## src/rtl/inst_enc_pkg.sv

```systemverilog
// inst_enc_pkg: RV32 opcode constants, NOP word, format enum and format decode.
// Shared by imm_packer and inst_encoder (no ports).
package inst_enc_pkg;

  localparam logic [6:0] OP_LOAD   = 7'b0000011;
  localparam logic [6:0] OP_IMM    = 7'b0010011;
  localparam logic [6:0] OP_AUIPC  = 7'b0010111;
  localparam logic [6:0] OP_STORE  = 7'b0100011;
  localparam logic [6:0] OP_OP     = 7'b0110011;
  localparam logic [6:0] OP_LUI    = 7'b0110111;
  localparam logic [6:0] OP_BRANCH = 7'b1100011;
  localparam logic [6:0] OP_JALR   = 7'b1100111;
  localparam logic [6:0] OP_JAL    = 7'b1101111;

  localparam logic [31:0] NOP = 32'h0000_0013;

  typedef enum logic [2:0] {
    FMT_R,
    FMT_I,
    FMT_SHIFT,
    FMT_S,
    FMT_SB,
    FMT_U,
    FMT_UJ,
    FMT_BAD
  } fmt_e;

  function automatic fmt_e fmt_of(
    input logic [6:0] op,
    input logic [2:0] f3
  );
    logic sh;
    fmt_e f;
    sh = (f3 == 3'b001) || (f3 == 3'b101);
    f  = FMT_BAD;
    unique case (1'b1)
      op == OP_OP:                          f = FMT_R;
      op == OP_IMM && sh:                   f = FMT_SHIFT;
      op == OP_IMM && !sh:                  f = FMT_I;
      op == OP_LOAD || op == OP_JALR:       f = FMT_I;
      op == OP_STORE:                       f = FMT_S;
      op == OP_BRANCH:                      f = FMT_SB;
      op == OP_LUI || op == OP_AUIPC:       f = FMT_U;
      op == OP_JAL:                         f = FMT_UJ;
      default:                              f = FMT_BAD;
    endcase
    return f;
  endfunction

endpackage

```

## src/rtl/imm_packer.sv

```systemverilog
// imm_packer: combinational field scatter into a 32-bit RV32 word plus fault flag.
// In: opcode,funct3,funct7,rd,rs1,rs2,imm. Out: inst, err. Macro INST_ENCODER_RANGE_CHECK_EN adds imm checks.
module imm_packer
  import inst_enc_pkg::*;
(
  input  logic [6:0]  opcode,
  input  logic [2:0]  funct3,
  input  logic [6:0]  funct7,
  input  logic [4:0]  rd,
  input  logic [4:0]  rs1,
  input  logic [4:0]  rs2,
  input  logic [31:0] imm,
  output logic [31:0] inst,
  output logic        err
);

  fmt_e fmt;
  logic range_err;

  assign fmt = fmt_of(opcode, funct3);

  always_comb begin
    inst = NOP;
    unique case (fmt)
      FMT_R:
        inst = {funct7, rs2, rs1, funct3, rd, opcode};
      FMT_I:
        inst = {imm[11:0], rs1, funct3, rd, opcode};
      FMT_SHIFT:
        inst = {funct7, imm[4:0], rs1, funct3, rd, opcode};
      FMT_S:
        inst = {imm[11:5], rs2, rs1, funct3, imm[4:0], opcode};
      FMT_SB:
        inst = {imm[12], imm[10:5], rs2, rs1, funct3,
                imm[4:1], imm[11], opcode};
      FMT_U:
        inst = {imm[31:12], rd, opcode};
      FMT_UJ:
        inst = {imm[20], imm[10:1], imm[11], imm[19:12], rd, opcode};
      default:
        inst = NOP;
    endcase
  end

`ifdef INST_ENCODER_RANGE_CHECK_EN
  always_comb begin
    range_err = 1'b0;
    unique case (fmt)
      FMT_I, FMT_S:
        range_err = imm[31:11] != {21{imm[11]}};
      FMT_SHIFT:
        range_err = |imm[31:5];
      FMT_SB:
        range_err = (imm[31:12] != {20{imm[12]}}) || imm[0];
      FMT_UJ:
        range_err = (imm[31:20] != {12{imm[20]}}) || imm[0];
      FMT_U:
        range_err = |imm[11:0];
      default:
        range_err = 1'b0;
    endcase
  end
`else
  assign range_err = 1'b0;
`endif

  assign err = (fmt == FMT_BAD) || range_err;

endmodule

```

## src/rtl/inst_encoder.sv

```systemverilog
// inst_encoder: field bundles in, registered RV32 words + write address out.
// Ports: start/in_* valid-ready in, out_* valid-ready out, done, err_sticky. Macro INST_ENCODER_RANGE_CHECK_EN.
module inst_encoder
  import inst_enc_pkg::*;
#(
  parameter int unsigned ADDR_W    = 8,
  parameter int unsigned BASE_ADDR = 0
) (
  input  logic              clk,
  input  logic              rst_n,
  input  logic              start,
  input  logic              in_valid,
  output logic              in_ready,
  input  logic              in_last,
  input  logic [6:0]        in_opcode,
  input  logic [2:0]        in_funct3,
  input  logic [6:0]        in_funct7,
  input  logic [4:0]        in_rd,
  input  logic [4:0]        in_rs1,
  input  logic [4:0]        in_rs2,
  input  logic [31:0]       in_imm,
  output logic              out_valid,
  input  logic              out_ready,
  output logic [31:0]       out_inst,
  output logic [ADDR_W-1:0] out_addr,
  output logic              out_err,
  output logic              done,
  output logic              err_sticky
);

  localparam logic [1:0] S_IDLE = 2'd0;
  localparam logic [1:0] S_RUN  = 2'd1;
  localparam logic [1:0] S_DONE = 2'd2;

  localparam logic [ADDR_W-1:0] BASE = ADDR_W'(BASE_ADDR);

  logic [1:0]        state;
  logic [ADDR_W-1:0] cnt;
  logic [ADDR_W-1:0] cnt_inc;
  logic              out_last;
  logic [31:0]       enc_inst;
  logic              enc_err;
  logic              hs;
  logic              take;

  imm_packer u_pack (
    .opcode (in_opcode),
    .funct3 (in_funct3),
    .funct7 (in_funct7),
    .rd     (in_rd),
    .rs1    (in_rs1),
    .rs2    (in_rs2),
    .imm    (in_imm),
    .inst   (enc_inst),
    .err    (enc_err)
  );

  assign in_ready = (state == S_RUN) && (!out_valid || out_ready);
  assign hs       = out_valid && out_ready;
  assign take     = in_valid && in_ready;
  assign cnt_inc  = cnt + 1'b1;
  assign done     = state == S_DONE;

  always_ff @(posedge clk) begin
    if (!rst_n) begin
      state      <= S_IDLE;
      out_valid  <= 1'b0;
      out_inst   <= '0;
      out_addr   <= BASE;
      out_err    <= 1'b0;
      out_last   <= 1'b0;
      cnt        <= BASE;
      err_sticky <= 1'b0;
    end else if (start) begin
      // Start wins over a coincident handshake: word dropped, count reloads.
      state      <= S_RUN;
      out_valid  <= 1'b0;
      cnt        <= BASE;
      err_sticky <= 1'b0;
    end else begin
      if (hs) begin
        cnt <= cnt_inc;
        if (out_err) err_sticky <= 1'b1;
        if (out_last) state <= S_DONE;
      end
      if (take) begin
        out_valid <= 1'b1;
        out_inst  <= enc_inst;
        // Counter bumps on the same edge, so capture its next value.
        out_addr  <= hs ? cnt_inc : cnt;
        out_err   <= enc_err;
        out_last  <= in_last;
      end else if (hs) begin
        out_valid <= 1'b0;
      end
    end
  end

endmodule

```

## config.mk

```make
export PLATFORM = asap7
export DESIGN_NAME = inst_encoder
export DESIGN_NICKNAME = d
export VERILOG_FILES = /design/src/rtl/inst_enc_pkg.sv /design/src/rtl/imm_packer.sv /design/src/rtl/inst_encoder.sv
export SDC_FILE = /design/constraint.sdc
export NUM_CORES = 1
export LEC_CHECK = 0
export ABC_AREA = 1
export BUFFER_PORTS_ARGS = -buffer_cell BUFx2_ASAP7_75t_R
export CORE_MARGIN = 1
export CORE_UTILIZATION = 54
export CORNER = TC
export CTS_CLUSTER_SIZE = 10
export DETAILED_ROUTE_END_ITERATION = 12
export HOLD_SLACK_MARGIN = 10.0
export PLACE_DENSITY = 0.83
export SLEW_MARGIN = 10
export SYNTH_ARGS = -nofsm -noshare
export SYNTH_HDL_FRONTEND = slang
export SYNTH_HIERARCHICAL = 1
export SYNTH_MINIMUM_KEEP_SIZE = 0
export SYNTH_SLANG_ARGS = --single-unit
export TNS_END_PERCENT = 10
```

## constraint.sdc

```tcl
# times in ps, capacitances in fF
create_clock -name clk -period 295 [get_ports clk]
set_input_delay 44.25 -clock clk [delete_from_list [all_inputs] [get_ports clk]]
set_output_delay 44.25 -clock clk [all_outputs]
set_load 1 [all_outputs]
```

Word level (Yosys, flattened, before mapping)
Cells that the tools add are included.
{"block": "word_totals", "out_inout_bits": 45, "inputBits": 70, "elab_cells": 61, "register_bits": 54}
{"block": "op_classes", "bitwise_logic": 2, "n_mux": 8, "eq_ne": 20, "reduce_logical": 21, "n_addsub": 1}
{"operator": "32-bit one-hot mux with 7 select lines", "n": 1}
{"operator": "7-bit by 6-bit equality test with 1-bit output, second input constant", "n": 3}
{"operator": "7-bit equality test, second input constant", "n": 3}
{"operator": "3-bit one-hot mux with 7 select lines", "n": 1}
{"operator": "3-bit equality test, second input constant", "n": 5}
{"operator": "7-bit by 5-bit equality test with 1-bit output, second input constant", "n": 2}
{"operator": "8-bit by 1-bit adder with 8-bit output, second input constant", "n": 1}
{"operator": "8-bit two-way mux", "n": 1}
{"operator": "2-bit AND reduction", "n": 4}
{"operator": "7-bit by 2-bit equality test with 1-bit output, second input constant", "n": 1}
{"operator": "3-bit by 1-bit equality test with 1-bit output, second input constant", "n": 2}
{"operator": "3-bit by 2-bit equality test with 1-bit output, second input constant", "n": 2}
{"operator": "2-bit nonzero test", "n": 3}
{"operator": "1-bit logical AND", "n": 5}
{"operator": "1-bit two-way mux", "n": 5}
{"operator": "1-bit logical OR", "n": 4}
{"operator": "2-bit OR reduction", "n": 2}
{"operator": "3-bit zero test", "n": 1}
{"operator": "2-bit by 1-bit equality test with 1-bit output, second input constant", "n": 1}
{"operator": "2-bit equality test, second input constant", "n": 1}
{"operator": "1-bit zero test", "n": 2}
{"operator": "1-bit NOT", "n": 2}

Depth between registers and ports, before layout
Gate-level depths: netlist (run 1).
{"block": "logic_depth", "word_depth": 8, "mapped_depth": 10, "mapped_depth_nobuf": 10}

By module
The synthesis (run 1) kept the hierarchy.
{"mod": "inst_encoder", "n_inst": 1, "cells_each": 290, "area_each_um2": 36.610, "seq_area_each_um2": 15.746}
{"mod": "imm_packer", "n_inst": 1, "cells_each": 138, "area_each_um2": 13.968, "seq_area_each_um2": 0.000}

Worst setup path before layout (run 1)
Ideal clock, no wire load.
{"block": "synth_path", "kind": "input -> register", "start": "input port in_opcode[2]", "end": "register out_inst[12]", "cell_stages": 10, "setup_time_ps": 21.5, "path_buffers": 0, "t_arrival_ps": 223.4, "required_time_ps": 273.5, "setup_slack_ps": 50.1, "cell_sequence": "INVx1 > NOR2x1 > NAND2x1 > NOR2x1 > NOR2x1 > NAND2x2 > NOR3x2 > OAI21x1 > NAND2x1 > AOI21x1"}
{"block": "synth_between", "elab_chain_len": 6, "word_cells_on_any_way": 23, "cone_classes": "eq/ne (15); mux (2); reduce/logical (6)"}
{"item": "start, declared", "line_no": "inst_encoder.sv:15", "rtl": "input logic [6:0] in_opcode,"}
{"item": "7-bit by 2-bit equality test with 1-bit output (tied with other cells)", "line_no": "inst_enc_pkg.sv:40", "rtl": "op == OP_LOAD || op == OP_JALR: f = FMT_I;"}
{"item": "1-bit logical OR or 1-bit logical AND (tied branches)", "line_no": "inst_enc_pkg.sv:40, inst_enc_pkg.sv:39"}
{"item": "2-bit OR reduction (no source line)"}
{"item": "3-bit one-hot mux with 7 select lines (*)", "line_no": "inst_enc_pkg.sv:36", "rtl": "unique case (1'b1)"}
{"item": "3-bit equality test (tied with other cells)", "line_no": "imm_packer.sv:24", "rtl": "unique case (fmt)"}
{"item": "32-bit one-hot mux with 7 select lines (*)", "line_no": "imm_packer.sv:24"}
{"item": "named net enc_inst[12]", "line_no": "inst_encoder.sv:41", "rtl": "logic [31:0] enc_inst;"}
{"item": "end signal, assigned", "line_no": "inst_encoder.sv:88", "rtl": "out_inst <= enc_inst;"}
{"item": "end, declared", "line_no": "inst_encoder.sv:24", "rtl": "output logic [31:0] out_inst,"}
Mark *: on every way through the listed nets, which the timed path passes. The rest lies on a longest branch.
A chain may end at the register's enable or synchronous reset.

Worst setup path after layout (run 1)
{"block": "layout_path", "start": "register out_valid", "end": "output port in_ready"}
{"block": "layout_between", "elab_chain_len": 3}
{"item": "start, declared", "line_no": "inst_encoder.sv:22", "rtl": "output logic out_valid,"}
{"item": "start signal, assigned", "line_no": "inst_encoder.sv:67", "rtl": "out_valid <= 1'b0;"}
{"item": "start signal, assigned", "line_no": "inst_encoder.sv:77", "rtl": "out_valid <= 1'b0;"}
{"item": "start signal, assigned", "line_no": "inst_encoder.sv:87", "rtl": "out_valid <= 1'b1;"}
{"item": "1-bit zero test", "line_no": "inst_encoder.sv:58", "rtl": "assign in_ready = (state == S_RUN) && (!out_valid || out_ready);"}
{"item": "1-bit logical OR", "line_no": "inst_encoder.sv:58"}
{"item": "1-bit logical AND", "line_no": "inst_encoder.sv:58"}
{"item": "end, declared", "line_no": "inst_encoder.sv:13", "rtl": "output logic in_ready,"}
Every way passes these cells.

==> run_results.csv, run 1 <==
group,metric,value,unit
route,routed_via_density,6.05,
power_and_ir_drop,clockPowerShare,26.3,%
timing,finalCriticalPeriod,256,ps
power_and_ir_drop,cell_internal_pwr,272,µW
logic_synthesis,yosys.area_share.adder,0,%
layout,area_growth_syn_to_layout,21.9,%
worst_setup_path,worstSetupPathType,"reg -> out",
timing,hold_viol,0,
clock_tree,cts.sink_count,54,
power_and_ir_drop,total_switching_power,114,µW
clock_tree,numCtsBuffers,5,
die,ios,115,
grt,number_of_global_route_vias_before_repair,3778,
layout,mostFrequentLayoutCells,"124 x BUFx2_ASAP7_75t_R, 116 x NAND2x1_ASAP7_75t_R, 75 x INVx1_ASAP7_75t_R",
grt,largest_net_degree_at_the_start_of_global_routing,46,
logic_synthesis,synth.avg_cell_area,0.118,µm²
logic_synthesis,yosysWarningCount,33,
power_and_ir_drop,p_comb_share,16.9,%
grt,grt_use_m2,18.1,%
logic_synthesis,synth_comb_area_leader,"simple AND/OR/NAND/NOR gates",
clock_tree,clk_pin_slew,54,ps
layout,fin_nets,618,
place,place.port_buffers,114,
die,die_area,136,µm²
worst_setup_path,cp_max_fo,3,
logic_synthesis,synth_cell_type_count,29,
worst_setup_path,worst_setup_path_end_kind,"primary output",
clock_tree,cts_htree_levels,2,
layout,num_antenna_cells,0,
power_and_ir_drop,power_per_cell_area,6250,nW/µm²
power_and_ir_drop,max-vdd-ir-drop,2.36,mV
grt,m4_use_gr,4.37,%
place,finalWeightedCongestion,0.529,
logic_synthesis,number_of_flip_flops_and_latches_in_the_synthesized_netlist,54,
logic_synthesis,synth_xor_xnor_area_share,0.951,%
grt,grt_first_pass_wirelength,1610,µm
clock_tree,cts_root_buf,"BUFx2_ASAP7_75t_R",
route,vias,3743,
layout,most_frequent_standard_cell_in_the_layout_excluding_fill_and_tap_cells,"BUFx2_ASAP7_75t_R",
route,pre_repair_dr_iteration_count,4,
timing,timing.clock.skew,7.71,ps
layout,fillCellCount,508,
route,wirelength,975,µm
route,wl_per_cell,1.58,µm
logic_synthesis,seq_total_area_yosys,31.1,%
route,ant_nets,0,
die,row_count,35,
logic_synthesis,synthesis.instances,428,
power_and_ir_drop,seq_power_share,56.8,%
clock_tree,cts_post_setup_buffers_inserted,0,
power_and_ir_drop,p_leak,57.5,nW
timing,worst_slew_margin_rel,48.0,%
timing,max_freq,3.90,GHz
worst_setup_path,worstPathRequired,251,ps
grt,m3_usage,18.3,%
clock_tree,cts-root-to-sink-buffers,2,
timing,layout_worst_path_cycle_share,86.9,%
clock_tree,clk-insertion-delay-late,61,ps
logic_synthesis,synthSimpleGateAreaFrac,34.7,%
grt,grt.busiest_layer,"M3",
timing,setup-tns-final,0,ps
die,overall_die_height,11.7,µm
timing,rsz0062_at_grt,"no",
timing,finalSetupViolCount,0,
logic_synthesis,synth_compound_area_share,22.2,%
die,initial_utilization,55.7,%
grt,grtUsageTotal,8.98,%
hold_path,path_category_of_the_worst_min_delay_check,"in -> reg",
status,run_status,"complete, no violations",
route,drc,0,
place,post-dp-hpwl,804,µm
clock_tree,tritoncts,"built",
worst_setup_path,timing.critical_path.arrival,212,ps
power_and_ir_drop,switching_share,29.5,%
logic_synthesis,synth_area,50.6,µm²
grt,overflow,0,
layout,final_layout_size_suffix_gt1_share,31.7,%
timing,worstMarginPinSlew,166,ps
die,die_width,11.7,µm
flow_run,max-cap-violations,0,
die,coreArea,90.8,µm²
timing,slew_violations,0,
clock_tree,post_cts_resize_count,0,
worst_setup_path,startpoint_type,"flop",
layout,final_core_util,67.9,%
route,drt_first_iter_violations,53,
[cell usage after synthesis, drive strengths merged]
master / count / area share (%)
AND2: 10 / 1.7
AND3: 5 / 0.86
AND4: 1 / 0.20
AO21: 4 / 0.69
AOI21: 43 / 9.9
AOI211: 3 / 1.0
AOI22: 11 / 3.2
BUF: 18 / 3.5
DFFHQN: 54 / 31
INV: 83 / 7.5
NAND2: 119 / 21
NAND3: 9 / 3.9
NOR2: 26 / 5.1
NOR3: 3 / 1.5
OA21: 1 / 0.20
OAI21: 31 / 7.1
OR3: 3 / 0.52
TIEHI: 1 / 0.086
XOR2: 3 / 0.95
[metrics by stage]
stage                     hold slack [ps]  worst slack [ps]  instances  power, mW  cell area (µm²)
final                                13.4              38.5        619      0.385             61.7
after global routing                 13.4              29.3        619      0.395             61.7
after CTS                            13.0              36.5        619      0.387             61.7
after detailed placement             67.8              12.7        606      0.293             60.4
after global placement               66.2              19.3        606      0.293             60.4
after floorplan                      54.3              50.1        429      0.267             50.6
[per-layer routing]
| metal | wire (µm) | vias to the layer above |
|---|---|---|
| M7 | 0 | - |
| M6 | 0 | 0 |
| M5 | 54 | 0 |
| M4 | 116 | 65 |
| M3 | 460 | 212 |
| M2 | 343 | 1924 |
| M1 | - | 1542 |
[final timing paths]
kind	endpoint	startpoint	cells after the start	slack, ps
setup / recovery	in_ready	out_valid	4	39
hold / removal	out_valid	out_ready	4	13
setup reg to reg	out_inst[20]	out_valid	7	41
hold reg to reg	out_addr[4]	out_addr[4]	3	66
[what timing repair did]
action                                 CTS  global route
hold buffers                             5             0
setup endpoints to repair                0             0
endpoints found under the hold margin    8             0
[power groups by stage]
stage,registers (mW),clock network [mW],logic [mW]
4_1_cts,0.219,0.103,0.0657
3_5_place_dp,0.229,0,0.0644
2_1_floorplan,0.229,0,0.0386
3_3_place_gp,0.229,0,0.0638
6_report,0.219,0.102,0.0652
5_1_grt,0.219,0.107,0.0686
[cell families after synthesis]
group,count (synthesis)
other cells,1
xor+xnor,3
buf+inv,101
compound gates,93
simple gates,176
flops,54
[critical path: stages (launching register included)]
cell                  delay (ps)
DFFHQNx1_ASAP7_75t_R          73
INVx3_ASAP7_75t_R             15
NAND2x2_ASAP7_75t_R           21
AND2x2_ASAP7_75t_R            24
BUFx2_ASAP7_75t_R             18
[sequential cells by signal (all words and copies together) (netlist names)]
signal,count
err_sticky,1
out_valid,1
out_inst,32
out_last,1
out_err,1
out_addr,8
cnt,8
state,2
[layout make-up]
| class | instances | area, µm² | share of cell area [%] |
|---|---|---|---|
| inverters | 83 | 3.81 | 6.17 |
| flip-flops and latches | 54 | 15.7 | 25.5 |
| repair buffers | 130 | 9.87 | 16.0 |
| well taps | 70 | 2.04 | 3.31 |
| clock buffers | 6 | 0.481 | 0.780 |
| tie cells | 2 | 0.0875 | 0.142 |
| clock inverters | 2 | 0.394 | 0.638 |
| multi-input cells | 272 | 29.2 | 47.4 |
Power figures use the tool's default switching activity.
==> run 2, diff against run 1 <==
--- a/config.mk
+++ b/config.mk
@@ -5,15 +5,14 @@
 export SDC_FILE = /design/constraint.sdc
 export NUM_CORES = 1
 export LEC_CHECK = 0
-export ABC_AREA = 1
 export BUFFER_PORTS_ARGS = -buffer_cell BUFx2_ASAP7_75t_R
 export CORE_MARGIN = 1
-export CORE_UTILIZATION = 54
+export CORE_UTILIZATION = 51
 export CORNER = TC
 export CTS_CLUSTER_SIZE = 10
 export DETAILED_ROUTE_END_ITERATION = 12
 export HOLD_SLACK_MARGIN = 10.0
-export PLACE_DENSITY = 0.83
+export PLACE_DENSITY = 0.82
 export SLEW_MARGIN = 10
 export SYNTH_ARGS = -nofsm -noshare
 export SYNTH_HDL_FRONTEND = slang
==> run_results.csv, run 2 <==
group,metric,value,unit
power_and_ir_drop,p_leak,53.8,nW
timing,worstMarginPinSlew,80.1,ps
layout,num_antenna_cells,0,
timing,finalSetupViolCount,0,
grt,grt_first_pass_wirelength,1490,µm
die,initial_utilization,53.4,%
clock_tree,post_cts_resize_count,0,
worst_setup_path,startpoint_type,"flop",
place,place.port_buffers,114,
place,post-dp-hpwl,764,µm
clock_tree,numCtsBuffers,5,
status,run_status,"complete, no violations",
worst_setup_path,cp_max_fo,6,
place,dpl_worst_slack,-0.285,ps
clock_tree,tritoncts,"built",
layout,final_layout_size_suffix_gt1_share,58.0,%
clock_tree,clk-insertion-delay-late,60,ps
route,drc,0,
layout,fin_nets,521,
timing,worst_slew_margin_rel,75.0,%
die,ios,115,
layout,area_growth_syn_to_layout,26.1,%
die,coreArea,77.0,µm²
logic_synthesis,synth_cell_type_count,31,
layout,largest_register_ff_count,32,
logic_synthesis,post-synth-top-area-fraction,38.3,%
timing,timing.clock.skew,6.45,ps
place,placed_cells_incl_taps,506,
worst_setup_path,worstSetupPathType,"reg -> reg",
timing,timing.hold.ws,18.5,ps
logic_synthesis,synth_common_cells,"55 x INVx1_ASAP7_75t_R, 54 x DFFHQNx1_ASAP7_75t_R, 38 x OA211x2_ASAP7_75t_R",
route,vias,3371,
logic_synthesis,synth.avg_cell_area,0.124,µm²
logic_synthesis,synth.largest_area_cell,"DFFHQNx1_ASAP7_75t_R",
logic_synthesis,yosysWarningCount,33,
timing,layout_worst_path_cycle_share,93.5,%
logic_synthesis,yosys.cell_count.top_type,"INVx1_ASAP7_75t_R",
power_and_ir_drop,totalPowerFinal,401,µW
clock_tree,cts-root-to-sink-buffers,2,
route,pre_repair_dr_iteration_count,2,
layout,fillCellCount,442,
grt,largest_net_degree_at_the_start_of_global_routing,30,
clock_tree,clk_pin_slew,51,ps
clock_tree,cts_htree_levels,2,
layout,most_frequent_standard_cell_in_the_layout_excluding_fill_and_tap_cells,"BUFx2_ASAP7_75t_R",
timing,max_freq,3.62,GHz
logic_synthesis,synth_area_leaders,"DFFHQNx1_ASAP7_75t_R 38%, OA211x2_ASAP7_75t_R 11%, OR2x2_ASAP7_75t_R 7.4%",
route,ant_nets,0,
route,routed_via_density,6.53,
worst_setup_path,worstPathRequired,344,ps
logic_synthesis,seq_total_area_yosys,38.3,%
place,detailed_place.area,50.9,µm²
grt,grtUsageTotal,9.32,%
route,drt_first_iter_violations,142,
layout,multi_input_area,21.3,µm²
logic_synthesis,synth_async_sr_flop_share,0,%
logic_synthesis,number_of_flip_flops_and_latches_in_the_synthesized_netlist,54,
flow_run,max-cap-violations,0,
power_and_ir_drop,power_per_cell_area,7730,nW/µm²
die,die_area,121,µm²
worst_setup_path,timing.critical_path.arrival,324,ps
clock_tree,cts_root_buf,"BUFx2_ASAP7_75t_R",
logic_synthesis,synth_area,41.1,µm²
power_and_ir_drop,max-vdd-ir-drop,2.48,mV
layout,mostFrequentLayoutCells,"121 x BUFx2_ASAP7_75t_R, 55 x INVx1_ASAP7_75t_R, 54 x DFFHQNx1_ASAP7_75t_R",
die,overall_die_height,11.0,µm
logic_synthesis,synthesis.instances,333,
layout,final_design_area_no_fill,51.8,µm²
timing,slew_violations,0,
grt,number_of_global_route_vias_before_repair,3341,
route,wirelength,937,µm
timing,postLayoutSetupSlackWorst,19.1,ps
timing,finalCriticalPeriod,276,ps
worst_setup_path,worst_setup_path_end_kind,"flop",
route,wl_per_cell,1.82,µm
layout,largest_registers,"out_inst (32), cnt (8), out_addr (8)",
timing,rsz0062_at_grt,"no",
die,die_width,11.0,µm
clock_tree,cts.sink_count,54,
layout,finalNonFillerCells,516,
worst_setup_path,timing.reg2reg.setup_slack,19,ps
timing,hold_viol,0,
layout,ff_latch_area,15.7,µm²
place,finalWeightedCongestion,0.564,
layout,reg_with_most_ffs,"out_inst",
logic_synthesis,ys.flop_type,"DFFHQNx1_ASAP7_75t_R",
grt,overflow,0,
die,row_count,32,
hold_path,path_category_of_the_worst_min_delay_check,"in -> reg",
run 2: where the power goes:
part	switching (mW)	internal [mW]	leakage [nW]
clock network	0.0712	0.0357	0.878
logic	0.0303	0.0372	41.0
registers	0.00261	0.224	11.9
run 2: path summary, 6_finish.rpt:
kind / startpoint / endpoint / cells past startpoint
worst min register to register: err_sticky / err_sticky / 2
worst max-delay path: cnt[1] / cnt[7] / 5
worst max register to register: cnt[1] / cnt[7] / 5
worst min-delay path: in_valid / out_valid / 3
run 2: layout make-up:
class | count | share of cell area (%)
Clock inverter | 2 | 0.366
Tap cell | 64 | 3.60
Clock buffer | 6 | 1.10
Sequential cell | 54 | 30.4
Multi-Input combinational cell | 203 | 41.1
Tie cell | 2 | 0.169
Timing Repair Buffer | 130 | 18.7
Inverter | 55 | 4.64
run 2: per-layer routing:
metal,wire length [µm],up-vias,global-route usage [%],part of all wire (%)
M6,0,0,0,0
M2,332,1671,19.3,35
M7,0,-,0,0
M3,406,257,17.2,43
M5,68,0,4.53,7.3
M4,129,65,5.02,14
M1,-,1378,-,-
run 2: cells by family (layout without fill, tap and decap cells):
group | after synthesis | after routing | share of synthesized area (%)
other | 1 | 2 | 0.106
DFF | 54 | 54 | 38.3
buffers and inverters | 75 | 193 | 9.82
AOI/OAI and AO/OA | 90 | 90 | 25.6
and+or+nand+nor | 107 | 107 | 23.9
xor gates and xnor gates | 6 | 6 | 2.34
run 2: critical path, cell delays in order (launching register included):
cell                  delay [ps]
DFFHQNx1_ASAP7_75t_R          72
OR3x1_ASAP7_75t_R             33
OR4x2_ASAP7_75t_R             56
OR4x1_ASAP7_75t_R             51
XNOR2x2_ASAP7_75t_R           34
AND2x4_ASAP7_75t_R            18
run 2: stage by stage:
stage | setup TNS (ps) | utilization [%]
6_report | 0 | 67.3
5_1_grt | 0 | 67.3
4_1_cts | 0 | 67.3
3_5_place_dp | -0.285 | 66.2
3_3_place_gp | 0 | 66.2
2_1_floorplan | 0 | -
run 2: repair_timing:
action / in CTS / in global routing
setup buffers: 0 / 0
hold buffers: 2 / 0
endpoints found under the hold margin: 2 / 0
==> run 3, diff against run 2 <==
--- a/config.mk
+++ b/config.mk
@@ -7,12 +7,12 @@
 export LEC_CHECK = 0
 export BUFFER_PORTS_ARGS = -buffer_cell BUFx2_ASAP7_75t_R
 export CORE_MARGIN = 1
-export CORE_UTILIZATION = 51
+export CORE_UTILIZATION = 55
 export CORNER = TC
 export CTS_CLUSTER_SIZE = 10
 export DETAILED_ROUTE_END_ITERATION = 12
 export HOLD_SLACK_MARGIN = 10.0
-export PLACE_DENSITY = 0.82
+export PLACE_DENSITY = 0.87
 export SLEW_MARGIN = 10
 export SYNTH_ARGS = -nofsm -noshare
 export SYNTH_HDL_FRONTEND = slang
==> constraint.sdc (replaced) <==
# times in ps, capacitances in fF
create_clock -name clk -period 340 [get_ports clk]
set_input_delay 51 -clock clk [delete_from_list [all_inputs] [get_ports clk]]
set_output_delay 51 -clock clk [all_outputs]
set_load 1 [all_outputs]
==> run_results.csv, run 3 (synthesized netlist as in run 2, its figures left out) <==
group,metric,value,unit
route,drt_first_iter_violations,142,
grt,number_of_global_route_vias_before_repair,3239,
clock_tree,clk_pin_slew,47,ps
power_and_ir_drop,max-vdd-ir-drop,2.32,mV
timing,worst_slew_margin_rel,56.5,%
grt,grt_first_pass_wirelength,1450,µm
clock_tree,cts.sink_count,54,
timing,finalSetupViolCount,0,
power_and_ir_drop,power_per_cell_area,6720,nW/µm²
clock_tree,post_cts_resize_count,0,
layout,largest_register_ff_count,32,
route,pre_repair_dr_iteration_count,4,
worst_setup_path,crit_path_max_incr_delay,71,ps
layout,reg_with_most_ffs,"out_inst",
worst_setup_path,timing.rr.start,"cnt[1]",
worst_setup_path,cp-startpoint,"cnt[1]",
hold_path,path_category_of_the_worst_min_delay_check,"in -> reg",
layout,fin_nets,510,
layout,area_growth_syn_to_layout,23.6,%
place,finalWeightedCongestion,0.571,
layout,most_frequent_standard_cell_in_the_layout_excluding_fill_and_tap_cells,"BUFx2_ASAP7_75t_R",
die,die_width,10.6,µm
grt,largest_net_degree_at_the_start_of_global_routing,49,
timing,timing.clock.skew,6.08,ps
worst_setup_path,startpoint_type,"flop",
timing,slew_violations,0,
clock_tree,tritoncts,"built",
clock_tree,cts_htree_levels,2,
clock_tree,numCtsBuffers,5,
grt,grtUsageTotal,9.76,%
clock_tree,clk-insertion-delay-late,58,ps
layout,mostFrequentLayoutCells,"120 x BUFx2_ASAP7_75t_R, 55 x INVx1_ASAP7_75t_R, 54 x DFFHQNx1_ASAP7_75t_R",
die,row_count,31,
worst_setup_path,timing.critical_path.arrival,323,ps
clock_tree,cts_root_buf,"BUFx2_ASAP7_75t_R",
flow_run,max-cap-violations,0,
route,wl_per_cell,1.76,µm
timing,finalCriticalPeriod,277,ps
clock_tree,cts_post_setup_buffers_inserted,0,
worst_setup_path,worstPathRequired,386,ps
clock_tree,cts-root-to-sink-buffers,2,
place,place.port_buffers,114,
power_and_ir_drop,p_leak,52.3,nW
die,overall_die_height,10.6,µm
worst_setup_path,cp_max_fo,6,
route,vias,3387,
route,routed_via_density,6.75,
worst_setup_path,critical-path-slowest-cell,"DFFHQNx1_ASAP7_75t_R",
route,ant_nets,0,
route,drc,0,
die,coreArea,71.9,µm²
layout,finalNonFillerCells,502,
die,die_area,113,µm²
timing,timing.hold.ws,17.5,ps
place,post-dp-hpwl,713,µm
worst_setup_path,worst_setup_path_end_kind,"flop",
place,placed_cells_incl_taps,494,
timing,max_freq,3.61,GHz
worst_setup_path,worstSetupPathType,"reg -> reg",
grt,overflow,0,
layout,final_layout_size_suffix_gt1_share,56.8,%
timing,hold_viol,0,
worst_setup_path,cp_cell_instances,"OR3x1, OR4x2, OR4x1, XNOR2x2, AND2x4",
status,run_status,"complete, no violations",
clock_tree,postCtsHoldBufs,0,
route,wirelength,885,µm
timing,worstMarginPinSlew,139,ps
timing,layout_worst_path_cycle_share,81.5,%
timing,setup-tns-final,0,ps
die,initial_utilization,57.2,%
layout,largest_registers,"out_inst (32), cnt (8), out_addr (8)",
layout,num_antenna_cells,0,
hold_path,hold_start,"in_last",
timing,rsz0062_at_grt,"no",
die,ios,115,
==> run 3: changes by cell type in the layout (fill, tap and decap cells not counted) <==
| cell | change |
|---|---|
| BUFx2_ASAP7_75t_R | -1 |
| BUFx3_ASAP7_75t_R | -11 |
| BUFx6f_ASAP7_75t_R | +1 |
| INVx3_ASAP7_75t_R | -1 |
==> run 3: final timing paths <==
check	endpoint	slack, ps	depth (start not counted)
worst max register to register	cnt[7]	63	5
worst min-delay path	out_last	17	2
worst min register to register	err_sticky	66	2
worst max-delay path	cnt[7]	63	5
==> run 3: power by group <==
part	internal, mW	switching [mW]
sequential	0.194	0.00219
combinational	0.0309	0.0256
clock	0.0297	0.0589
total	0.255	0.0867
==> run 3: per-stage QoR <==
stage	setup slack, ps	total power [mW]	util [%]	cell area (µm²)
finish	63.0	0.342	70.7	50.8
global route	55.7	0.351	70.7	50.8
CTS	62.9	0.342	70.6	50.8
detailed placement	21.9	0.261	69.7	50.1
global placement	29.1	0.261	69.7	50.1
floorplan	61.6	0.239	-	41.2
==> run 3: layer usage <==
metal,GRT usage [%],routed length [µm],vias up
M4,5.45,132,60
M5,3.98,63,0
M7,0,0,-
M1,-,-,1355
M3,18.1,391,266
M6,0,0,0
M2,20.6,297,1706
==> run 3: area by class of cell <==
type	count	area (µm²)
multi-input cells	203	21.3
flip-flops and latches	54	15.7
tie cells	2	0.0875
inverters	55	2.41
well taps	62	1.81
clock inverters	1	0.117
repair buffers	119	8.79
fillers	421	21.0
clock buffers	6	0.569
==> run 3: worst max-delay path: cells and delay by family, from the launching register on <==
kind          cells  cell delay, ps
flops             1              71
simple gates      4             159
xor+xnor          1              34
